===== src/rtl/match_tally_pkg.sv =====
// match_tally_pkg
// Shared types and constants for the match_tally statistics stage.
//   - stats_state_e : match-tracking FSM (IDLE until the first match, then ARMED)
//   - snap_state_e  : snapshot handshake FSM (S_IDLE, S_HOLD)
//   - DEF_CNT_W / DEF_GAP_W : default counter widths
//   - CNT_MAX / GAP_MAX     : all-ones saturation values for the default widths
package match_tally_pkg;

    localparam int DEF_CNT_W = 8;
    localparam int DEF_GAP_W = 8;

    localparam logic [DEF_CNT_W-1:0] CNT_MAX = '1;
    localparam logic [DEF_GAP_W-1:0] GAP_MAX = '1;

    typedef enum logic {
        IDLE  = 1'b0,
        ARMED = 1'b1
    } stats_state_e;

    typedef enum logic {
        S_IDLE = 1'b0,
        S_HOLD = 1'b1
    } snap_state_e;

endpackage


===== src/rtl/sat_counter.sv =====
// sat_counter
// Saturating up-counter with synchronous clear.
// Ports:
//   clk_i   : clock
//   rst_i   : synchronous active-high reset
//   clr_i   : synchronous clear to zero (priority over inc_i)
//   inc_i   : increment by one unless already at all-ones
//   cnt_o   : registered count
//   max_o   : registered flag, high while the count is all-ones
module sat_counter #(
    parameter int W = 8
) (
    input  logic         clk_i,
    input  logic         rst_i,
    input  logic         clr_i,
    input  logic         inc_i,
    output logic [W-1:0] cnt_o,
    output logic         max_o
);

    logic [W-1:0] cnt_q, cnt_d;
    logic         max_q, max_d;

    always_comb begin
        cnt_d = cnt_q;
        if (clr_i) begin
            cnt_d = '0;
        end else if (inc_i && !max_q) begin
            cnt_d = cnt_q + {{(W-1){1'b0}}, 1'b1};
        end
        // Flag tracks the next value so it rises in the same cycle the count tops out.
        max_d = &cnt_d;
    end

    always_ff @(posedge clk_i) begin
        if (rst_i) begin
            cnt_q <= '0;
            max_q <= 1'b0;
        end else begin
            cnt_q <= cnt_d;
            max_q <= max_d;
        end
    end

    assign cnt_o = cnt_q;
    assign max_o = max_q;

endmodule


===== src/rtl/match_tally.sv =====
// match_tally
// Statistics stage behind the sequence detector: counts match pulses on ans
// (saturating), measures the spacing between consecutive matches (last and
// minimum gap) and offers a req/ack snapshot of count and last_gap that stays
// frozen while counting continues.
// Ports:
//   clk, reset            : clock, synchronous active-high reset
//   ans                   : per-cycle match flag
//   clr                   : synchronous clear of the statistics (not the snapshot)
//   snap_req, snap_ack    : snapshot request / release
//   count, sat            : saturating match count and sticky saturation flag
//   last_gap, min_gap     : most recent and smallest inter-match gap
//   gap_valid             : at least one gap measured
//   snap_valid            : snapshot held
//   snap_count, snap_last_gap : frozen copies of count and last_gap
module match_tally
    import match_tally_pkg::*;
#(
    parameter int CNT_W = DEF_CNT_W,
    parameter int GAP_W = DEF_GAP_W
) (
    input  logic             clk,
    input  logic             reset,
    input  logic             ans,
    input  logic             clr,
    input  logic             snap_req,
    input  logic             snap_ack,
    output logic [CNT_W-1:0] count,
    output logic             sat,
    output logic [GAP_W-1:0] last_gap,
    output logic [GAP_W-1:0] min_gap,
    output logic             gap_valid,
    output logic             snap_valid,
    output logic [CNT_W-1:0] snap_count,
    output logic [GAP_W-1:0] snap_last_gap
);

    stats_state_e st_q, st_d;
    snap_state_e  sn_q, sn_d;

    logic [CNT_W-1:0] count_w;
    logic             count_max_w;
    logic [GAP_W-1:0] gap_cnt_w;
    logic             gap_max_w;
    logic [GAP_W-1:0] gap_new_w;

    logic [GAP_W-1:0] last_gap_q, last_gap_d;
    logic [GAP_W-1:0] min_gap_q, min_gap_d;
    logic             gap_valid_q, gap_valid_d;
    logic [CNT_W-1:0] snap_count_q, snap_count_d;
    logic [GAP_W-1:0] snap_last_q, snap_last_d;

    // Match counter: clr wins over a coincident match, so the match is dropped.
    sat_counter #(.W(CNT_W)) u_count (
        .clk_i (clk),
        .rst_i (reset),
        .clr_i (clr),
        .inc_i (ans),
        .cnt_o (count_w),
        .max_o (count_max_w)
    );

    // Gap counter restarts on every match and only runs once armed.
    sat_counter #(.W(GAP_W)) u_gap (
        .clk_i (clk),
        .rst_i (reset),
        .clr_i (clr | ans),
        .inc_i ((st_q == ARMED) && !ans),
        .cnt_o (gap_cnt_w),
        .max_o (gap_max_w)
    );

    // The gap includes the match cycle itself; hold at all-ones once saturated.
    assign gap_new_w = gap_max_w ? gap_cnt_w
                                 : gap_cnt_w + {{(GAP_W-1){1'b0}}, 1'b1};

    always_comb begin
        st_d        = st_q;
        last_gap_d  = last_gap_q;
        min_gap_d   = min_gap_q;
        gap_valid_d = gap_valid_q;
        if (clr) begin
            st_d        = IDLE;
            last_gap_d  = '0;
            min_gap_d   = '1;
            gap_valid_d = 1'b0;
        end else if (ans) begin
            st_d = ARMED;
            // The first match after reset/clr only starts the gap timer.
            if (st_q == ARMED) begin
                last_gap_d  = gap_new_w;
                gap_valid_d = 1'b1;
                if (gap_new_w < min_gap_q) begin
                    min_gap_d = gap_new_w;
                end
            end
        end
    end

    // Snapshot captures the registered (pre-update, pre-clear) statistics.
    always_comb begin
        sn_d         = sn_q;
        snap_count_d = snap_count_q;
        snap_last_d  = snap_last_q;
        case (sn_q)
            S_IDLE: begin
                if (snap_req) begin
                    sn_d         = S_HOLD;
                    snap_count_d = count_w;
                    snap_last_d  = last_gap_q;
                end
            end
            S_HOLD: begin
                if (snap_ack) begin
                    sn_d = S_IDLE;
                end
            end
            default: sn_d = S_IDLE;
        endcase
    end

    always_ff @(posedge clk) begin
        if (reset) begin
            st_q         <= IDLE;
            last_gap_q   <= '0;
            min_gap_q    <= '1;
            gap_valid_q  <= 1'b0;
            sn_q         <= S_IDLE;
            snap_count_q <= '0;
            snap_last_q  <= '0;
        end else begin
            st_q         <= st_d;
            last_gap_q   <= last_gap_d;
            min_gap_q    <= min_gap_d;
            gap_valid_q  <= gap_valid_d;
            sn_q         <= sn_d;
            snap_count_q <= snap_count_d;
            snap_last_q  <= snap_last_d;
        end
    end

    assign count         = count_w;
    assign sat           = count_max_w;
    assign last_gap      = last_gap_q;
    assign min_gap       = min_gap_q;
    assign gap_valid     = gap_valid_q;
    assign snap_valid    = (sn_q == S_HOLD);
    assign snap_count    = snap_count_q;
    assign snap_last_gap = snap_last_q;

endmodule

===== config.mk =====
export PLATFORM = asap7
export DESIGN_NAME = match_tally
export DESIGN_NICKNAME = d
export VERILOG_FILES = /design/src/rtl/match_tally_pkg.sv /design/src/rtl/sat_counter.sv /design/src/rtl/match_tally.sv
export SDC_FILE = /design/constraint.sdc
export NUM_CORES = 1
export LEC_CHECK = 0
export BUFFER_PORTS_ARGS = -buffer_cell BUFx3_ASAP7_75t_R
export CAP_MARGIN = 20
export CORE_MARGIN = 2.5
export CORE_UTILIZATION = 57
export CORNER = WC
export CTS_CLUSTER_DIAMETER = 40
export DETAILED_ROUTE_END_ITERATION = 8
export PLACE_DENSITY = 0.81
export SYNTH_ARGS = -nofsm -noshare
export SYNTH_HDL_FRONTEND = slang
export SYNTH_SLANG_ARGS = --single-unit

===== constraint.sdc =====
# times in ps, capacitances in fF
create_clock -name clk -period 620 [get_ports clk]
set_input_delay 93 -clock clk [delete_from_list [all_inputs] [get_ports clk]]
set_output_delay 93 -clock clk [all_outputs]
set_load 10 [all_outputs]

# Word-level counts from Yosys, hierarchy flattened
# Index checks and enable logic that the tools add are counted.
# op_classes
add_sub_neg,2
n_bitwise,2
reduce_logical,12
order_cmp,1
mux,8
# ops
operator,n
2-to-1 mux 8 bit,5
"adder 8 x 1 -> 8 bit, second input constant",2
AND reduction 8 bit,2
less-than comparator 8 bit,1
AND reduction 2 bit,2
logical AND 1 bit,3
zero test 1 bit,3
AND reduction 3 bit,1
2-to-1 mux 1 bit,2
case mux 1 bit (2 select lines),1
OR reduction 2 bit,1
inverter 1 bit,1
OR 1 bit,1
# word_totals
output_inout_bits,43
in_bits,6
regBits,53

# Longest topological paths before layout
# Gate-level depths: netlist of run 1.
# depth
word_depth,6
ltp_mapped,10
depth_no_buf,7

# By module
# A second synthesis of run 1 with hierarchy kept.
# unflattened
hier_cells,323
area_unflattened_um2,40.824
# by_module_without_submodules
mod,area_per_inst_um2,cells_per_inst,n_inst,seq_area_each_um2
match_tally,29.160,235,1,10.206
sat_counter,5.832,44,2,2.624

# Worst setup path before layout of run 1
# Ideal clock, no wire load.
# synth_timing
kind,register -> register
startpoint,reg u_gap.cnt_q[2] (netlist: u_gap.cnt_o[2])
endpoint,reg min_gap_q[5] (netlist: min_gap[5])
setup_slack_ps,46.2
t_required_ps,609.1
path_buffers,3
stages_incl_launch_ff,11
synth_period_minus_slack_ps,573.8
arrival_time_ps,563.0
setup_time_ps,10.9
cell_sequence,DFFHQNx1 > BUFx6f > OR5x1 > BUFx3 > OR4x1 > XOR2x2 > XNOR2x1 > AOI21x1 > BUFx3 > OA21x2 > OR4x1
# synth_via
elab_chain_cells,4
# synth_lines
item,line_no,text
"start, declared",sat_counter.sv:21,"logic [W-1:0] cnt_q, cnt_d;"
"start signal, assigned",sat_counter.sv:40,cnt_q <= cnt_d;
adder 8 x 1 -> 8 bit,match_tally.sv:75,": gap_cnt_w + {{(GAP_W-1){1'b0}}, 1'b1};"
2-to-1 mux 8 bit (*),match_tally.sv:74,assign gap_new_w = gap_max_w ? gap_cnt_w
less-than comparator 8 bit,match_tally.sv:93,if (gap_new_w < min_gap_q) begin
AND reduction 3 bit (no line),-,
"end signal, assigned",match_tally.sv:134,min_gap_q <= min_gap_d;
"end, declared",match_tally.sv:48,"logic [GAP_W-1:0] min_gap_q, min_gap_d;"
# Mark *: on every way between the ends. The rest lies on a longest branch, timed or not.
# A chain may end at the register's enable or synchronous reset.

# Final worst setup path of run 1
# layout_timing
startpoint,reg u_gap.cnt_q[3] (netlist: u_gap.cnt_o[3])
endpoint,reg min_gap_q[7] (netlist: min_gap[7])
# Same word-level chain as after synthesis.

==> run metrics, run 1 <==
Syn Inst Count=338; worst setup margin=41.70 ps; antenna viol nets, final=0; H-tree depth=2; crit path max fanout=16; setup tns final=0 ps; RSZ-0062 raised after global routing=no; R2R cell count=8; maximum root-to-sink buffer count=2; crit start category=flip-flop; Worst EP arrival=665 ps; Lkg Pwr=0.6535 uW; hpwl dp=597 um; maximum clock frequency=1729 MHz; Synthesized Nets=344; number of DRC markers in iteration 0=67; Area growth syn-to-layout=10.35%; pre-CTS WS=54.34 ps; unique cell type count in the Yosys netlist=31; port bufs=48; Remaining Overflow, GRT=0; Top FF cell, synth=DFFHQNx1; Worst Tran Pin Value=166.8 ps; core region area=71.41 sq um; Final GP Congestion=0.5285; CP delay by family, top=simple AND/OR/NAND/NOR gates; largest net degree at the start of global routing=34; Final Non-Filler Cells=418; Final Hold Viols=0; PwrDens=3680 nW/um^2; Initial Util=0.5878; Total GRT Usage=0.05126; proportion of layout cells with a drive suffix above 1=0.3933; CTS tree=done; Worst Skew=10.50 ps; status=completed; #FFs+latches synth=53; Antenna Cells=0; vias in the first global route=2581; vias after detailed routing=2742; Via density=6.560; Worst path max stage delay=119 ps; WP depth=8; Hold WC Path Type=input port to flip-flop; slowest CP cell=OR5x1; clk slew on worst S/H paths=76 ps; Inst Count DP=410; DRT Pass-1 Iters=4; # Max-Cap Violations=0; post-cts resize count=0; cts hold-fix bufs=0; Ys Warns=1; Setup violations, final=0; average wire per standard cell=1.840 um; Boundary Pins=49; Netlist Area Pre-Place=41.98 sq um; most used cell, CP=OR4x1; WS Path Type=flip-flop to flip-flop; die area=184.4 sq um; final-stage net count=361; Slew Limit Fails=0; drt drc=0; Worst slew margin=0.4787; mean area per synthesized cell=0.1242 sq um; Worst VDD drop=1.725 mV; period utilisation layout=0.9327; worst skew pair latency=88 ps; Worst setup EP type=flip-flop; worst path bufs/invs=1; Sink Count=53; chip width=13.58 um; Post-CTS Setup Repair Bufs=0; wirelength, routed=769 um; sequential-to-total area share from yosys stat=0.3682; worst-path cell chain=OR5x1 > OR4x1 > XOR2x2 > XNOR2x1 > AOI21x1 > BUFx3 > OA21x2 > OR4x1; Worst EP required=707 ps; minimum clock period=578.3 ps; root buffer selected by CTS=BUFx2; first-pass GRT wire length=1256 um; Die Height=13.58 um; Std-Cell Rows=31; number of buffers created by CTS=5; WHS Path Cells=2; post-synthesis async set-or-reset flop share=0
[layout make-up]
cell class / instances / area, sq um
tap: 62 / 1.808
sequential: 53 / 15.45
inverter: 53 / 2.318
multi-input combinational: 186 / 20.60
fill: 378 / 25.09
clock buffer: 8 / 1.312
timing repair buffer: 56 / 4.826
[state kept, by name, indices dropped and copies added, names as in the netlist]
name and flops:
min_gap 8, u_count.cnt_o 8, u_gap.max_o 1, last_gap 8, snap_count 8, snap_valid 1, u_gap.cnt_o 8, snap_last_gap 8
st_q 1, gap_valid 1, u_count.max_o 1
[synth_stat cells, drive strengths merged, types with 10 or more instances]
master / n / area [sq um]
NAND2: 25 / 2.187
OA21: 14 / 1.429
OR4: 14 / 1.429
NOR3: 10 / 1.604
AND3: 11 / 0.9623
INV: 53 / 2.318
OR3: 10 / 0.8748
BUF: 46 / 3.601
XNOR2: 15 / 2.420
DFFHQN: 53 / 15.45
AND2: 12 / 1.050
OA211: 25 / 2.916
AO21: 14 / 1.225
[routing by layer]
metal / routed length (um) / vias to the layer above / GRT usage
M2: 315 / 1455 / 0.1208
M5: 21 / 0 / 0.01243
M7: 0 / - / 0
M6: 0 / 0 / 0
M1: - / 1126 / -
M3: 367 / 134 / 0.09858
M4: 65 / 27 / 0.01633
[through the flow]
step / power, uW / cell area, sq um / util / hold WS, ps
6_report: 170.4 / 46.32 / 0.6486 / 23.28
5_1_grt: 174.4 / 46.32 / 0.6486 / 20.95
4_1_cts: 171.3 / 46.32 / 0.6486 / 23.46
2_1_floorplan: 111.4 / 41.98 / - / 82.86
3_5_place_dp: 115.4 / 45.01 / 0.6303 / 87.15
3_3_place_gp: 115.2 / 45.01 / 0.6303 / 86.38
[cells in the final DEF (no fill, tap or decap), types with 2 or more instances in the layout]
cell and instances:
INVx1 53, DFFHQNx1 53, BUFx3 51, NAND2x1 25, OA211x2 25, OR4x1 14, XNOR2x2 14, AO21x1 14
OA21x2 14, AND2x2 12, AND3x1 11, BUFx2 11, OR3x1 10, NOR3x1 10, NOR2x1 8, OAI21x1 5
OR2x2 4, XOR2x2 3, AOI21x1 3, OR5x1 2, AO221x1 2, AOI211x1 2, BUFx24 2
[power breakdown]
group / total (uW) / internal (uW) / switching [uW]
registers: 84.7 / 82.5 / 2.08
logic: 27.3 / 9.42 / 17.3
clock network: 58.5 / 33.1 / 25.3
total: 170 / 125 / 44.8
[final timing paths]
path                            slack, ps         end           start
worst max register to register         42  min_gap[7]  u_gap.cnt_o[3]
worst min-delay path                   23   gap_valid             clr
worst max-delay path                   42  min_gap[7]  u_gap.cnt_o[3]
worst min register to register         86   gap_valid       gap_valid
[cells by family (layout without fill, tap and decap cells)]
kind of cell | count (synthesis) | count (layout) | synth area share
AOI/OAI and AO/OA | 70 | 70 | 0.1914
DFF | 53 | 53 | 0.3682
buffers and inverters | 99 | 117 | 0.1410
and+or+nand+nor | 98 | 98 | 0.2303
xor gates and xnor gates | 18 | 18 | 0.06912
Power figures use the tool's default switching activity.
==> run 2: changes to the inputs <==
CORE_UTILIZATION = 62   (was 57)
PLACE_DENSITY = 0.87   (was 0.81)
REMOVE_ABC_BUFFERS = 1   (was default)
clock period = 715 ps   (was 620 ps; I/O delays follow)
==> run 2 against run 1 <==
Largest cell class unchanged; count of clock-buffer cells in the layout is 2 lower; cell count shrank 1.9%; largest power group unchanged; clock skew decreased by 1.3 ps; power down 25%; first-iteration DRC count increased by 6.0%; highest routed layer unchanged; setup slack gained 52 ps; clock power decreased by 46%; sequential power is 13% lower.
==> run metrics, run 2 (synthesis gave the netlist of run 1 again) <==
Worst R2R Setup Slack=93 ps (+52 ps); worst r2r dst=min_gap[6]; Setup violations, final=0 (unchanged); Worst Tran Pin Value=231.1 ps (+64.32 ps); routed length on M4=71 um (+9.2%); crit path max fanout=16 (unchanged); chip width=13.23 um (-2.6%); # Max-Cap Violations=0 (unchanged); wl on M2=283 um (-10%); root buffer selected by CTS=BUFx2; Worst EP arrival=709 ps (+44 ps); Area growth syn-to-layout=7.849%; number of DRC markers in iteration 0=71 (+6.0%); maximum clock frequency=1609 MHz (-7.0%); Std-Cell Rows=29 (-6.5%); RSZ-0062 raised after global routing=no; Sink Count=53 (unchanged); WS Path Type=flip-flop to flip-flop; M3 routed WL=351 um (-4.4%); average wire per standard cell=1.768 um (-3.9%); status=completed; port bufs=48 (unchanged); crit start category=flip-flop; clk slew on worst S/H paths=71 ps (-5 ps); Final GP Congestion=0.5095 (-3.6%); period utilisation layout=0.8693 (-0.06345); maximum root-to-sink buffer count=2 (unchanged); H-tree depth=2 (unchanged); Worst Skew=9.221 ps (-1.283 ps); PwrDens=2834 nW/um^2 (-23%); vias after detailed routing=2649 (-3.4%); Total GRT Usage=0.04965 (-0.001609); Via density=6.461 (-1.5%); first-pass GRT wire length=1174 um (-6.5%); proportion of layout cells with a drive suffix above 1=0.3864 (-0.006895); post-cts resize count=0 (unchanged); total power draw=128.3 uW (-25%); Antenna Cells=0 (unchanged); Boundary Pins=49 (unchanged); cts hold-fix bufs=0 (unchanged); DRT Pass-1 Iters=6 (+2); Worst Hold Endpoint=gap_valid; r2r startpoint=u_gap.cnt_o[3]; vias in the first global route=2417 (-6.4%); WHS Path Cells=2 (unchanged); worst setup margin=93.46 ps (+51.76 ps); hpwl dp=579.1 um (-3.0%); R2R cell count=7 (-1); Remaining Overflow, GRT=0 (unchanged); CTS tree=done; worst skew pair latency=86 ps (-2 ps); most frequent cells in the layout=INVx1 (53), DFFHQNx1 (53), BUFx3 (48); drt drc=0 (unchanged); Lkg Pwr=0.6308 uW (-3.5%); Die Height=13.23 um (-2.6%); antenna viol nets, final=0 (unchanged); setup tns final=0 ps (unchanged); final-stage net count=358 (-0.83%); Worst EP required=802 ps (+96 ps); Final Hold Viols=0 (unchanged); Initial Util=0.6575 (+0.06966); die area=175.0 sq um (-5.1%); Post-CTS Setup Repair Bufs=0 (unchanged); number of buffers created by CTS=5 (unchanged); largest net degree at the start of global routing=34 (unchanged); core region area=63.85 sq um (-11%); Worst setup EP type=flip-flop; minimum clock period=621.5 ps (+43.24 ps); Hold Startpoint=clr; pre-CTS WS=104.3 ps (+49.92 ps); Slew Limit Fails=0 (unchanged); wirelength, routed=725 um (-5.7%); Hold WC Path Type=input port to flip-flop; Worst slew margin=0.2777 (-0.2010); Worst VDD drop=0.9855 mV (-43%)
[run 2: changes by cell type in the layout (fill, tap and decap cells not counted)]
cell	change
BUFx10	+1
INVx3	+1
BUFx24	-2
BUFx2	-1
BUFx3	-3
[run 2: layout make-up]
class / instances / area (sq um)
Clock inverter: 1 / 0.07290
Fill cell: 330 / 18.57
Sequential cell: 53 / 15.45
Tap cell: 58 / 1.691
Inverter: 53 / 2.318
Timing Repair Buffer: 53 / 4.564
Multi-Input combinational cell: 186 / 20.60
Clock buffer: 6 / 0.5686
[run 2: metrics by stage]
stage | util | hold slack, ps | area (sq um) | cells
final | 0.7091 | 40.69 | 45.27 | 410
after global routing | 0.7091 | 32.84 | 45.27 | 410
after floorplan | - | 81.78 | 38.37 | 292
after detailed placement | 0.6990 | 87.31 | 44.63 | 403
after CTS | 0.7091 | 38.60 | 45.27 | 410
after global placement | 0.6990 | 85.89 | 44.63 | 403
[run 2: worst max path at each step]
| stage | startpoint | endpoint | cells after the start |
|---|---|---|---|
| 6_report | u_gap.cnt_o[3] | min_gap[6] | 7 |
| 5_1_grt | u_gap.max_o | min_gap[6] | 7 |
| 4_1_cts | u_gap.cnt_o[3] | min_gap[6] | 7 |
| 3_5_place_dp | u_gap.cnt_o[3] | min_gap[6] | 7 |
| 3_3_place_gp | u_gap.cnt_o[3] | min_gap[1] | 7 |
| 2_1_floorplan | u_gap.cnt_o[0] | min_gap[0] | 7 |
[run 2: routing by layer]
layer / vias to the layer above / GRT usage / part of all wire
M3: 135 / 0.09798 / 0.48
M7: - / 0 / 0
M1: 1119 / - / -
M6: 0 / 0 / 0
M4: 34 / 0.02163 / 0.098
M5: 0 / 0.01045 / 0.025
M2: 1361 / 0.1104 / 0.39
[run 2: critical path: stages, from the launching register on]
cell and delay [ps]:
DFFHQNx1 113, OR5x1 117, OR4x1 71, XOR2x2 51, XNOR2x1 35, AOI21x1 111
NOR3x1 59, OR4x1 65
[run 2: report_power, final]
part / leakage [uW] / internal, uW / switching, uW
sequential: 0.144 / 71.5 / 1.76
combinational: 0.477 / 8.16 / 14.9
clock: 0.0100 / 10.8 / 20.5
==> run 3: changes to the inputs <==
CORE_UTILIZATION = 45   (was 62)
PLACE_DENSITY = 0.67   (was 0.87)
==> run 3 against run 2 <==
Flip-flop and latch count did not move; highest routed layer unchanged; largest cell class unchanged; critical path type unchanged; die area increased by 23%; utilization decreased by 20 points; maximum frequency is essentially flat.
==> run metrics, run 3 (synthesis gave the netlist of run 1 again) <==
status=completed; Lkg Pwr=0.6463 uW (+2.4%); chip width=14.66 um (+11%); WHS=34.28 ps (-6.408 ps); worst skew pair latency=90 ps (+5 ps); M3 routed WL=350 um (-0.28%); part of the power in registers=0.495 (-0.077); Area growth syn-to-layout=10.28%; Setup violations, final=0 (unchanged); post-cts resize count=0 (unchanged); Final GP Congestion=0.5148 (+1.0%); Remaining Overflow, GRT=0 (unchanged); drt drc=0 (unchanged); Initial Util=0.4621 (-0.1953); core region area=90.83 sq um (+42%); Util after Layout=0.5096 (-0.1994); routed length on M4=49 um (-31%); minimum clock period=621.8 ps (+0.2919 ps); number of DRC markers in iteration 0=34 (-52%); Worst EP arrival=711 ps (+3 ps); Worst Skew=11.27 ps (+2.045 ps); vias in the first global route=2381 (-1.5%); Slew Limit Fails=0 (unchanged); root buffer selected by CTS=BUFx2; Worst EP required=805 ps (+2 ps); Worst R2R Setup Slack=93 ps (about the same); final-stage net count=358 (unchanged); Antenna Cells=0 (unchanged); R2R cell count=7 (unchanged); r2r startpoint=u_gap.cnt_o[3]; Via density=6.437 (-0.37%); Hold Startpoint=clr; Worst slew margin=0.2879 (+0.01019); H-tree depth=2 (unchanged); Total GRT Usage=0.04272 (-0.006936); Hold WC Path Type=input port to flip-flop; maximum clock frequency=1608 MHz (about the same); antenna viol nets, final=0 (unchanged); Worst Hold Endpoint=gap_valid; RSZ-0062 raised after global routing=no; Post-CTS Setup Repair Bufs=0 (unchanged); Clk network pwr share=0.346 (+0.102); Inst Count DP=415 (+3.0%); Switching Fraction=0.2648 (-0.02529); die area=214.9 sq um (+23%); Worst setup EP type=flip-flop; wirelength, routed=763 um (+5.2%); first-pass GRT wire length=1206 um (+2.7%); period utilisation layout=0.8697 (about the same); number of buffers created by CTS=5 (unchanged); port bufs=48 (unchanged); worst r2r dst=min_gap[7]; crit start category=flip-flop; FILL cells=493 (+49%); proportion of layout cells with a drive suffix above 1=0.3881 (+0.001738); wl on M2=332 um (+17%); WS Path Type=flip-flop to flip-flop; Sink Count=53 (unchanged); total power draw=148.3 uW (+16%); largest net degree at the start of global routing=34 (unchanged); crit path max fanout=16 (unchanged); net switching power=39.28 uW (+5.6%); most frequent cells in the layout=INVx1 (53), DFFHQNx1 (53), BUFx3 (48); # Max-Cap Violations=0 (unchanged); Die Height=14.66 um (+11%); vias after detailed routing=2723 (+2.8%); Worst VDD drop=1.537 mV (+56%); Final Non-Filler Cells=423 (+3.2%); cts hold-fix bufs=0 (unchanged); hpwl dp=590.3 um (+1.9%); setup tns final=0 ps (unchanged); average wire per standard cell=1.804 um (+2.0%); Comb pwr share=0.159 (-0.025); Boundary Pins=49 (unchanged); clk slew on worst S/H paths=79 ps (+7 ps); CTS tree=done; Std-Cell Rows=35 (+21%); Power Internal=108.4 uW (+20%); DRT Pass-1 Iters=3 (-3); Final Hold Viols=0 (unchanged); PwrDens=3205 nW/um^2 (+13%); Worst Tran Pin Value=227.9 ps (-3.260 ps); WHS Path Cells=2 (unchanged); maximum root-to-sink buffer count=2 (unchanged)
-- run 3: power groups by stage --
| stage | clock (uW) | sequential (uW) | combinational, uW |
|---|---|---|---|
| after floorplan | 0 | 76.1 | 18.0 |
| after CTS | 51.9 | 73.5 | 23.8 |
| after detailed placement | 0 | 76.3 | 23.7 |
| after global placement | 0 | 76.2 | 23.7 |
| final | 51.3 | 73.5 | 23.6 |
| after global routing | 53.7 | 73.8 | 24.7 |
-- run 3: worst max-delay path by stage --
| stage | slack, ps | end | depth (start not counted) | startpoint |
|---|---|---|---|---|
| 6_report | 93 | min_gap[7] | 7 | u_gap.cnt_o[3] |
| 5_1_grt | 71 | min_gap[0] | 7 | u_gap.max_o |
| 4_1_cts | 96 | min_gap[7] | 7 | u_gap.cnt_o[3] |
| 3_5_place_dp | 102 | min_gap[3] | 7 | u_gap.cnt_o[3] |
| 3_3_place_gp | 108 | min_gap[0] | 7 | u_gap.cnt_o[3] |
| 2_1_floorplan | 54 | min_gap[0] | 7 | u_gap.cnt_o[0] |
-- run 3: area by class of cell --
cell class / instances / area (sq um) / area share
clock buffers: 8 / 1.312 / 0.02835
multi-input cells: 186 / 20.60 / 0.4450
well taps: 70 / 2.041 / 0.04409
repair buffers: 53 / 4.564 / 0.09858
flip-flops and latches: 53 / 15.45 / 0.3339
inverters: 53 / 2.318 / 0.05008
-- run 3: critical path, cell delays in order, from the launching register on --
cell and delay [ps]:
DFFHQNx1 114, OR5x1 119, OR4x1 71, XOR2x2 52
XNOR2x1 35, AOI21x1 110, NOR3x1 58, OR4x1 63
-- run 3: routing by layer --
layer	vias up	part of all wire	global-route usage
M3	117	0.46	0.07871
M6	0	0	0
M7	-	0	0
M5	0	0.041	0.01317
M1	1120	-	-
M4	34	0.064	0.01496
M2	1452	0.44	0.1015
-- run 3: metrics by stage --
step	setup slack (ps)	cell area, sq um
2_1_floorplan	53.52	38.37
3_3_place_gp	108.3	44.98
3_5_place_dp	102.4	44.98
4_1_cts	96.38	46.29
5_1_grt	71.00	46.29
6_report	93.17	46.29
